File: src/rtl/cereal_arb_pkg.sv
// Shared types and constants for the cereal transmitter arbiter.
package cereal_arb_pkg;

  // Requester indices are always carried in 3 bits (N_REQ is at most 8).
  localparam int unsigned MaxReq = 8;
  localparam int unsigned IdxW   = 3;

  // One 8N1 frame at the default baud rate, and a counter wide enough for it.
  localparam int unsigned DefFrameCycles = 78105;
  localparam int unsigned DefCntW        = 17;

  typedef enum logic [1:0] {
    StIdle,
    StWait,
    StHold
  } state_e;

  function automatic logic [MaxReq-1:0] onehot(input logic [IdxW-1:0] idx);
    logic [MaxReq-1:0] oh;
    oh      = '0;
    oh[idx] = 1'b1;
    return oh;
  endfunction

endpackage

File: src/rtl/cereal_arbiter_rr_picker.sv
// Round-robin pick: first asserted request at or above ptr_i, modulo N_REQ.
module rr_picker
  import cereal_arb_pkg::*;
#(
  parameter int unsigned N_REQ = 4
) (
  input  logic [N_REQ-1:0] req_i,
  input  logic [IdxW-1:0]  ptr_i,
  output logic [IdxW-1:0]  winner_o,
  output logic             valid_o
);

  // Scan N_REQ positions starting at the pointer; the first hit wins.
  always_comb begin
    int  idx;
    logic found;
    idx      = 0;
    found    = 1'b0;
    winner_o = '0;
    for (int k = 0; k < int'(N_REQ); k++) begin
      idx = int'(ptr_i) + k;
      if (idx >= int'(N_REQ)) idx = idx - int'(N_REQ);
      for (int j = 0; j < int'(N_REQ); j++) begin
        if (!found && idx == j && req_i[j]) begin
          winner_o = IdxW'(j);
          found    = 1'b1;
        end
      end
    end
    valid_o = found;
  end

endmodule

File: src/rtl/cereal_arbiter.sv
// Round-robin arbiter sharing one serial transmitter, with per-requester
// lock so multi-byte strings from one producer are never interleaved.
module cereal_arbiter
  import cereal_arb_pkg::*;
#(
  parameter int unsigned N_REQ        = 4,
  parameter int unsigned FRAME_CYCLES = DefFrameCycles,
  parameter int unsigned CNT_W        = DefCntW
) (
  input  logic               sysclk,
  input  logic               rst,
  input  logic [N_REQ-1:0]   req,
  input  logic [N_REQ-1:0]   lock,
  input  logic [8*N_REQ-1:0] data_in,
  output logic [N_REQ-1:0]   ack,
  output logic [N_REQ-1:0]   grant,
  output logic               tx_start,
  output logic [7:0]         tx_data,
  output logic               busy
);

  localparam logic [CNT_W-1:0] FrameLast = CNT_W'(FRAME_CYCLES - 1);

  state_e             state_q, state_d;
  logic [IdxW-1:0]    ptr_q, ptr_d;
  logic [IdxW-1:0]    owner_q, owner_d;
  logic [CNT_W-1:0]   cnt_q, cnt_d;
  logic [N_REQ-1:0]   grant_q, grant_d;
  logic [N_REQ-1:0]   ack_q, ack_d;
  logic               tx_start_q, tx_start_d;
  logic [7:0]         tx_data_q, tx_data_d;

  logic [IdxW-1:0]    pick_idx;
  logic               pick_valid;
  logic [N_REQ-1:0]   pick_oh;
  logic [7:0]         pick_byte;
  logic [7:0]         owner_byte;
  logic               owner_req;
  logic               owner_lock;
  logic [IdxW-1:0]    owner_next;

  rr_picker #(
    .N_REQ (N_REQ)
  ) u_picker (
    .req_i    (req),
    .ptr_i    (ptr_q),
    .winner_o (pick_idx),
    .valid_o  (pick_valid)
  );

  assign pick_oh = N_REQ'(onehot(pick_idx));

  // grant_q is one-hot on the owner, so masking with it selects the owner's bits.
  assign owner_req  = |(req & grant_q);
  assign owner_lock = |(lock & grant_q);
  assign owner_next = (owner_q == IdxW'(N_REQ - 1)) ? '0 : owner_q + IdxW'(1);

  // Byte slices for the arbitration winner and for the current owner.
  always_comb begin
    pick_byte  = '0;
    owner_byte = '0;
    for (int k = 0; k < int'(N_REQ); k++) begin
      if (pick_idx == IdxW'(k)) pick_byte = data_in[8*k +: 8];
      if (owner_q == IdxW'(k)) owner_byte = data_in[8*k +: 8];
    end
  end

  // Next-state logic: accept, frame countdown, lock hold and release.
  always_comb begin
    state_d    = state_q;
    ptr_d      = ptr_q;
    owner_d    = owner_q;
    cnt_d      = cnt_q;
    grant_d    = grant_q;
    ack_d      = '0;
    tx_start_d = 1'b0;
    tx_data_d  = tx_data_q;
    case (state_q)
      StIdle: begin
        if (pick_valid) begin
          state_d    = StWait;
          owner_d    = pick_idx;
          grant_d    = pick_oh;
          ack_d      = pick_oh;
          tx_start_d = 1'b1;
          tx_data_d  = pick_byte;
          cnt_d      = FrameLast;
        end
      end
      StWait: begin
        if (cnt_q != '0) begin
          cnt_d = cnt_q - CNT_W'(1);
        end else if (owner_lock && owner_req) begin
          // Locked owner with a byte ready: back-to-back frame, no re-arbitration.
          ack_d      = grant_q;
          tx_start_d = 1'b1;
          tx_data_d  = owner_byte;
          cnt_d      = FrameLast;
        end else if (owner_lock) begin
          state_d = StHold;
        end else begin
          state_d = StIdle;
          grant_d = '0;
          ptr_d   = owner_next;
        end
      end
      StHold: begin
        if (owner_lock && owner_req) begin
          state_d    = StWait;
          ack_d      = grant_q;
          tx_start_d = 1'b1;
          tx_data_d  = owner_byte;
          cnt_d      = FrameLast;
        end else if (!owner_lock) begin
          state_d = StIdle;
          grant_d = '0;
          ptr_d   = owner_next;
        end
      end
      default: begin
        state_d = StIdle;
        grant_d = '0;
      end
    endcase
  end

  // State registers with synchronous reset; a reset mid-frame abandons it.
  always_ff @(posedge sysclk) begin
    if (rst) begin
      state_q    <= StIdle;
      ptr_q      <= '0;
      owner_q    <= '0;
      cnt_q      <= '0;
      grant_q    <= '0;
      ack_q      <= '0;
      tx_start_q <= 1'b0;
      tx_data_q  <= 8'h00;
    end else begin
      state_q    <= state_d;
      ptr_q      <= ptr_d;
      owner_q    <= owner_d;
      cnt_q      <= cnt_d;
      grant_q    <= grant_d;
      ack_q      <= ack_d;
      tx_start_q <= tx_start_d;
      tx_data_q  <= tx_data_d;
    end
  end

  assign ack      = ack_q;
  assign grant    = grant_q;
  assign tx_start = tx_start_q;
  assign tx_data  = tx_data_q;
  assign busy     = (state_q != StIdle);

endmodule

File: config.mk
export PLATFORM = ihp-sg13g2
export DESIGN_NAME = cereal_arbiter
export DESIGN_NICKNAME = d
export VERILOG_FILES = /design/src/rtl/cereal_arb_pkg.sv /design/src/rtl/cereal_arbiter_rr_picker.sv /design/src/rtl/cereal_arbiter.sv
export SDC_FILE = /design/constraint.sdc
export NUM_CORES = 1
export LEC_CHECK = 0
export ABC_AREA = 1
export BUFFER_PORTS_ARGS = -buffer_cell sg13g2_buf_2
export CAP_MARGIN = 20
export CORE_MARGIN = 22
export CORE_UTILIZATION = 30
export CTS_CLUSTER_SIZE = 8
export DETAILED_ROUTE_END_ITERATION = 16
export GPL_TIMING_DRIVEN = 0
export SLEW_MARGIN = 20
export SYNTH_ARGS = -nofsm -noshare
export SYNTH_HDL_FRONTEND = slang
export SYNTH_HIERARCHICAL = 1
export SYNTH_SLANG_ARGS = --single-unit
File: constraint.sdc
create_clock -name sysclk -period 1.9 [get_ports sysclk]
set_input_delay 0.285 -clock sysclk [delete_from_list [all_inputs] [get_ports sysclk]]
set_output_delay 0.285 -clock sysclk [all_outputs]
set_load 0.02 [all_outputs]
; After elaboration in Yosys (flattened, before gate mapping)
; Index checks and enable logic that the tools add are counted.
; Widths: inputs -> output; s select.
[word_totals]
n_memories = 0
register_bits = 42
mem_bits_ro = 0
inputBits = 42
latchBits = 0
ramBits = 0
elab_cells = 194
output_inout_bits = 18
[classes]
muxes = 78
eq_ne = 24
shifts = 0
bitwise_logic = 2
addsub = 9
n_reduce_logical = 67
div = 0
mul = 0
magnitude_cmp = 6
[ops]
columns = cell, n
row1 = $eq 32x3->1 const B, 8
row2 = $eq 32x2->1 const B, 4
row3 = $logic_not 32->1, 4
row4 = $mux 32, 4
row5 = $ge 32x4->1 const B, 3
row6 = $sub 32x4->32 const B, 3
row7 = $mux 8, 11
row8 = $mux 17, 3
row9 = $pmux 17 s3, 1
row10 = $mux 2, 20
row11 = $logic_and 1x1->1, 33
row12 = $mux 4, 7
row13 = $pmux 4 s3, 2
row14 = $pmux 8 s3, 1
row15 = $mux 1, 21
row16 = $reduce_bool 17->1, 1
row17 = $sub 17x1->17 const B, 1
row18 = $logic_not 1->1, 15
row19 = $eq 3x2->1 const B, 4
row20 = $mux 3, 4
row21 = $add 3x2->4 const B, 2
row22 = $and 4x4->4, 2
row23 = $reduce_and 2->1, 4
row24 = $reduce_or 4->1, 2
row25 = 21 further kinds, 26

; Longest topological paths before layout
; Gate-level depths: netlist of the first run.
[depth]
depth_word = 72
ltp_mapped = 18
depth_no_buf = 18

; Modules after synthesis
; The synthesis of the first run kept the hierarchy.
[modules_own_cells]
columns = mod, cells_per_inst, area_each_um2, n_inst
row1 = cereal_arbiter, 376, 4894.1, 1
row2 = rr_picker, 58, 477.2, 1

; Worst setup path before layout of the first run
; No wires, ideal clock.
[synth_timing]
kind = input to register
from = input req[3]
to = register cnt_q[12]
setup_time_ns = 0.121
cell_stages = 16
setup_slack_ns = 0.009
arrival_ns = 1.771
path_cell_list = nand3_1 -> nand3_1 -> nor2_2 -> nand4_1 -> nor3_2 -> inv_2 -> nor2b_2 -> nand3_1 -> inv_1 -> nor2_1 -> buf_1 -> nor2_1 -> inv_1 -> buf_1 -> o21ai_1 -> nor2_1
[synth_via]
elab_chain_len = 52
word_cells_on_any_way = 58
classes_between = eq/ne: 1 / mux: 16 / bitwise: 1 / reduce/logical: 40
[synth_lines]
columns = item, line_no
row1 = start: declaration, cereal_arbiter.sv:12  ; input logic [N_REQ-1:0] req,
row2 = $logic_and 1x1->1, cereal_arbiter_rr_picker.sv:24  ; if (!found && idx == j && req_i[j]) begin
row3 = $mux 1, cereal_arbiter_rr_picker.sv:24
row4 = $logic_not 1->1, cereal_arbiter_rr_picker.sv:24
row5 = $logic_and 1x1->1 (2 in a row), cereal_arbiter_rr_picker.sv:24
row6 = $mux 1, cereal_arbiter_rr_picker.sv:24
row7 = $logic_not 1->1, cereal_arbiter_rr_picker.sv:24
row8 = $logic_and 1x1->1 (2 in a row), cereal_arbiter_rr_picker.sv:24
row9 = $mux 1, cereal_arbiter_rr_picker.sv:24
row10 = [33 not listed], n/a
row11 = $logic_and 1x1->1 (2 in a row), cereal_arbiter_rr_picker.sv:24
row12 = $mux 1, cereal_arbiter_rr_picker.sv:24
row13 = $logic_not 1->1, cereal_arbiter_rr_picker.sv:24
row14 = $logic_and 1x1->1 (2 in a row), cereal_arbiter_rr_picker.sv:24
row15 = $mux 1 *, cereal_arbiter_rr_picker.sv:24
row16 = net pick_valid, cereal_arbiter.sv:34  ; logic pick_valid;
row17 = $ne 2x2->1 (no source line) *, n/a
row18 = $reduce_and 2->1 (no source line) *, n/a
row19 = end signal: assignment, cereal_arbiter.sv:142  ; cnt_q <= cnt_d;
row20 = end: declaration, cereal_arbiter.sv:27  ; logic [CNT_W-1:0] cnt_q, cnt_d;
; Mark *: on every way through the listed nets, which the timed path passes. The rest lies on a longest branch.
; A chain may end at the register's enable or synchronous reset.

; Worst setup path after layout of the first run
[layout_timing]
from = register ptr_q[1]
to = register tx_data_q[0] (netlist: tx_data[0])
[layout_via]
elab_chain_len = 72
word_cells_on_any_way = 120
classes_between = add/sub: 7 / order compare: 4 / eq/ne: 16 / mux: 41 / reduce/logical: 52
[layout_lines]
columns = item, line_no
row1 = start: declaration, cereal_arbiter.sv:25  ; logic [IdxW-1:0] ptr_q, ptr_d;
row2 = start signal: assignment, cereal_arbiter.sv:140  ; ptr_q <= ptr_d;
row3 = $sub 3x3->4 or $ge 3x3->1 (tied branches), cereal_arbiter_rr_picker.sv:22  ; if (idx >= int'(N_REQ)) idx = idx - int'(N_REQ);
row4 = $mux 32, cereal_arbiter_rr_picker.sv:22
row5 = $logic_not 32->1, cereal_arbiter_rr_picker.sv:24
row6 = $logic_and 1x1->1, cereal_arbiter_rr_picker.sv:24
row7 = $mux 1, cereal_arbiter_rr_picker.sv:24
row8 = $logic_not 1->1, cereal_arbiter_rr_picker.sv:24
row9 = $logic_and 1x1->1 (2 in a row), cereal_arbiter_rr_picker.sv:24
row10 = $mux 1, cereal_arbiter_rr_picker.sv:24
row11 = [53 not listed], n/a
row12 = $logic_and 1x1->1 (2 in a row), cereal_arbiter_rr_picker.sv:24
row13 = $mux 2 *, cereal_arbiter_rr_picker.sv:24
row14 = net pick_idx[1], cereal_arbiter.sv:33  ; logic [IdxW-1:0] pick_idx;
row15 = $logic_not 3->1, cereal_arbiter.sv:63  ; if (pick_idx == IdxW'(k)) pick_byte = data_in[8*k +: 8];
row16 = $mux 8 (3 in a row), cereal_arbiter.sv:63
row17 = $mux 8 *, cereal_arbiter.sv:63
row18 = $mux 8 *, cereal_arbiter.sv:80  ; if (pick_valid) begin
row19 = $pmux 8 s3 *, cereal_arbiter.sv:78  ; case (state_q)
row20 = end signal: assignment, cereal_arbiter.sv:146  ; tx_data_q <= tx_data_d;
row21 = end: declaration, cereal_arbiter.sv:31  ; logic [7:0] tx_data_q, tx_data_d;
; Mark *: on every way through the listed nets, which the timed path passes. The rest lies on a longest branch. The select of a mux whose other input is x is not followed.

==> out/results.tsv, run 1 <==
metric	value	unit
run_status	finished clean	
die_height	177.8	um
metal3_usage	9.453	%
grt_pass1_vias	3396	
ys_seq_area_share	38.31	%
finClkSkew	0.007306	ns
start_util	30.43	%
syn_inst	434	
wl_metal3	6.512	mm
p_leak	679.1	nW
synth_seq_cells	42	
stdcell_count	621	
gp_congestion	0.5735	
grt_most_used_layer	Metal2	
cp_cell_sequence	inv_4 -> nand3_1 -> nand3_1 -> nor2_2 -> nand4_1 -> nor3_2 -> buf_1 -> nand4_1 -> nand2_2 -> inv_2 -> nor3_2 -> buf_1 -> buf_1 -> a22oi_1 -> nand3_1 -> nand2_1 -> nand2_1 -> nor2b_1	
clkTransAtPathRegs	0.05	ns
drcViolationCount	0	
cpMaxStageDelayCell	dfrbpq_2	
fillCellCount	1157	
clock_path_buffers	2	
area_delta_synth_final	35.33	%
viasPerCell	5.844	
worstPathMaxFanout	5	
yosysUniqueCellTypes	30	
max_stage_delay	0.23	ns
rows	35	
io_buffers	59	
fin_crit_sh	99.13	%
drt-metal2-wl	7.133	mm
ioPinCount	60	
dp_cells	551	
fmax	531.0	MHz
finalCriticalPeriod	1.883	ns
routedWlPerCell	23.30	um
critPathCaptureType	flop	
die_area	0.03162	mm2
via_count	3629	
clock-sinks	42	
drt_iter0_drc	196	
rsz0062_at_grt	yes	
n_antenna_cell	0	
clk_latency	0.23	ns
cts_tree	done	
tap-cell-count	0	
yosys.area.top_type_share	38.31	%
antenna_left	0	
synth_flop_cell	dfrbpq_1	
grt_pass1_wl	21.67	mm
synth.avg_cell_area	12.38	um2
postCtsHoldBufs	0	
path_class	reg -> reg	
maxCapViolCount	0	
multiInputGateArea	0.003037	mm2
drive_above_1_share	23.83	%
yosys_warnings	4	
maxSlewHeadroom	78.46	%
synth_common_cells	77 x nand2_1, 53 x inv_1, 45 x a21oi_1, 42 x dfrbpq_1, 39 x nor2_1	
setup_ws	0.01662	ns
hold_viol_final	0	
hold_class	in -> reg	
cpLargestDelayFamily	simple AND/OR/NAND/NOR gates	
grt_usage	6.037	%
grt_overflow	0	
cp-start-kind	flop	
required	2.01	ns
finalSetupViolations	0	
grt_util_metal2	15.28	%
drv_fanout	0	
final_max_slew_viol_count	0	
irDropWorstVdd	6.185	mV
mappedNetlistArea	0.005372	mm2
grt_max_degree	9	
cts_buffers	9	
yosysMostFrequentCell	nand2_1	
core_area	0.01765	mm2
nNetsFinal	659	
arrival	2.00	ns
die-width	177.8	um
critPathBufInv	5	
power.total	5.018	mW
tightest_slew	0.5400	ns
htreeDepth	3	
drtPass1Iterations	5	
p_per_area	690.1	mW/mm2
regArea	0.002070	mm2
synth_area_leaders	dfrbpq_1 38%, nand2_1 10%, a21oi_1 7.6%, o21ai_1 6.4%, a22oi_1 6.1%	
wl_metal4	822	um
dp_hpwl	10.80	mm
wirelength	14.47	mm
antenna_found_initial	0	
synth_top_cell_by_area	dfrbpq_1	
root_buffer	buf_4	
grtUsagemetal4	0.1161	%
pre_cts_ws	-0.6304	ns
## through the flow
step / hold WS (ns) / TNS [ns] / utilization [%] / cell area [um2]
finish: 0.2028 / 0 / 41.18 / 7270
detailed placement: 0.3165 / -17.21 / 35.85 / 6329
global route: 0.1878 / -1.379 / 41.18 / 7270
floorplan: 0.2832 / 0 / - / 5670
CTS: 0.1852 / -0.01711 / 39.77 / 7022
global placement: 0.3054 / -14.20 / 35.15 / 6205
## layout make-up
cell class / instances / area share (%)
clock buffer: 9 / 1.797
timing repair buffer: 133 / 17.39
sequential: 42 / 28.48
multi-input combinational: 323 / 41.78
buffer: 8 / 1.173
clock inverter: 6 / 0.4492
inverter: 57 / 4.642
tie: 43 / 4.292
## path summary, 6_finish.rpt
check / start / end / slack [ns] / cells past startpoint
worst min register to register: cnt_q[15]$_SDFFE_PP0P_ / cnt_q[15]$_SDFFE_PP0P_ / 0.33 / 2
worst min-delay path: rst / grant[3]$_SDFFE_PP0P_ / 0.20 / 2
worst max-delay path: ptr_q[1]$_SDFFE_PP0P_ / tx_data[0]$_SDFFE_PP0P_ / 0.02 / 18
worst max register to register: ptr_q[1]$_SDFFE_PP0P_ / tx_data[0]$_SDFFE_PP0P_ / 0.02 / 18
## layer usage
layer	vias up	share of wire (%)
Metal5	-	0.014
Metal4	2	5.7
Metal3	173	45
Metal2	1619	49
Metal1	1835	-
## sequential cells by signal (all words and copies together) (netlist names)
signal    cells
cnt_q        17
tx_data       8
ack           4
grant         4
owner_q       3
ptr_q         3
state_q       2
tx_start      1
## where the power goes
part,switching [mW],internal [mW],total [mW]
sequential,0.155,1.61,1.77
clock,0.218,0.184,0.402
combinational,1.63,1.22,2.85
## timing repair
item,4_1_cts,5_1_grt
gates resized for setup,56,27
setup buffers,43,23
endpoints found under the hold margin,0,0
setup endpoints to repair,39,39
pin swaps,25,28
## placed cells by master (no fill, tap or decap), drive strengths merged, types with 11 or more instances in the layout
cell / n
buf: 150
a21oi: 46
nand3: 35
inv: 63
o21ai: 38
a22oi: 30
tiehi: 42
nand4: 11
nor2: 41
nand2: 80
dfrbpq: 42
nor2b: 11
nor3: 14
## logic make-up after synthesis
kind of cell              Yosys count  share of synthesized area [%]
xor gates and xnor gates            6                          1.621
buffers and inverters              67                          7.533
other                               2                         0.2702
and+or+nand+nor                   200                          31.18
DFF                                42                          38.31
AOI/OAI and AO/OA                 117                          21.09
(Power assumes the default switching activity.)
==> inputs of run 2 (changes only) <==
Settings changed: CORE_MARGIN 22 to 20.
==> out/results.tsv, run 2 (same netlist as run 1, synthesis figures left out) <==
metric	value	unit
p_leak	637.8	nW
grt_overflow	0	
clock-sinks	42	
fin_crit_sh	102.3	%
stdcell_count	634	
dp_hpwl	10.63	mm
die-width	173.8	um
hold_viol_final	0	
nNetsFinal	672	
grt_max_degree	9	
start_util	31.33	%
required	2.01	ns
via_count	3683	
setup_ws	-0.04407	ns
antenna_left	0	
cp-start-kind	flop	
antenna_found_initial	0	
grt_pass1_wl	22.71	mm
wl_metal4	706	um
drt-metal2-wl	7.595	mm
fmax	514.4	MHz
worstPathMaxFanout	5	
cts_buffers	9	
place_area	0.006329	mm2
drcViolationCount	0	
dp_cells	551	
regMostFlops	cnt_q	
fin_area	0.007539	mm2
arrival	2.05	ns
drive_above_1_share	26.50	%
pre_cts_ws	-0.6345	ns
routedWlPerCell	23.12	um
maxCapViolCount	0	
ioPinCount	60	
die_height	173.8	um
finalSetupViolations	9	
root_buffer	buf_4	
largest_reg_flops	17	
maxSlewHeadroom	75.18	%
finClkSkew	0.008113	ns
clock_path_buffers	2	
layout_commonest_cell	buf_1	
drtPass1Iterations	4	
irDropWorstVdd	6.758	mV
gp_congestion	0.6048	
htreeDepth	3	
mostFrequentLayoutCells	70 x buf_1, 68 x buf_2, 55 x nand2_1, 52 x inv_1, 42 x tiehi	
final_max_slew_viol_count	0	
hold_class	in -> reg	
viasPerCell	5.809	
wl_metal3	6.352	mm
holdWs	0.2070	ns
p_per_area	719.0	mW/mm2
rows	34	
grt_usage	6.438	%
path_class	reg -> reg	
cts_tree	done	
rsz0062_at_grt	yes	
die_area	0.03021	mm2
run_status	finished, violations left	
tap-cell-count	0	
clkTransAtPathRegs	0.04	ns
io_buffers	59	
violations	negative setup slack	
core_area	0.01715	mm2
clk_latency	0.23	ns
area_delta_synth_final	40.32	%
drt_iter0_drc	198	
tightest_slew	0.6224	ns
grt_pass1_vias	3602	
drv_fanout	0	
n_antenna_cell	0	
wirelength	14.66	mm
critPathCaptureType	flop	
finalCriticalPeriod	1.944	ns
run 2: critical path, cell delays in order (launching register included):
cell and delay, ns:
dfrbpq_2 0.19, nor2_2 0.07, nand4_1 0.19, nor3_2 0.12, nand3_1 0.14, nor3_2 0.11, nand3_1 0.17, nor3_2 0.14
buf_2 0.12, nand2_2 0.05, nand2_2 0.04, buf_2 0.09, buf_8 0.09, nand3_1 0.15, nand2_1 0.07, a21oi_1 0.07
run 2: metal layers:
layer   up-vias  track usage (%)  share of wire [%]
Metal1     1862                -                  -
Metal2     1673            16.36                 52
Metal3      146            10.09                 43
Metal4        2          0.02985                4.8
Metal5        -                0              0.027
run 2: worst paths after layout:
check	start	end	slack [ns]	depth (start not counted)
worst min-delay path	rst	ptr_q[2]$_SDFFE_PP0P_	0.21	2
worst min register to register	ptr_q[2]$_SDFFE_PP0P_	ptr_q[2]$_SDFFE_PP0P_	0.32	2
worst max-delay path	cnt_q[0]$_SDFFE_PP0P_	grant[2]$_SDFFE_PP0P_	-0.04	15
worst max register to register	cnt_q[0]$_SDFFE_PP0P_	grant[2]$_SDFFE_PP0P_	-0.04	15
run 2: layout make-up:
cell class                 instances  area [um2]
clock buffer                       9       130.6
tie                               43       312.1
fill                            1086        9611
inverter                          57       366.5
timing repair buffer             145        1437
buffer                             9       94.35
clock inverter                     6       32.66
multi-input combinational        323        3097
sequential                        42        2068
run 2: power by group:
part	internal, mW	switching, mW
sequential	1.61	0.158
combinational	1.47	1.78
clock	0.184	0.218
run 2: repair_timing:
item / 4_1_cts / 5_1_grt
setup endpoints to repair: 39 / 41
gates resized for setup: 63 / 50
pin swaps: 16 / 40
setup buffers: 52 / 32
hold buffers: 0 / 0
run 2: per-stage QoR:
stage	util [%]	TNS [ns]	total power, mW
finish	43.96	-0.1825	5.420
detailed placement	36.90	-17.64	3.966
floorplan	-	0	3.278
global route	43.96	-3.871	5.810
global placement	36.18	-14.23	3.815
CTS	41.73	-0.3577	4.992
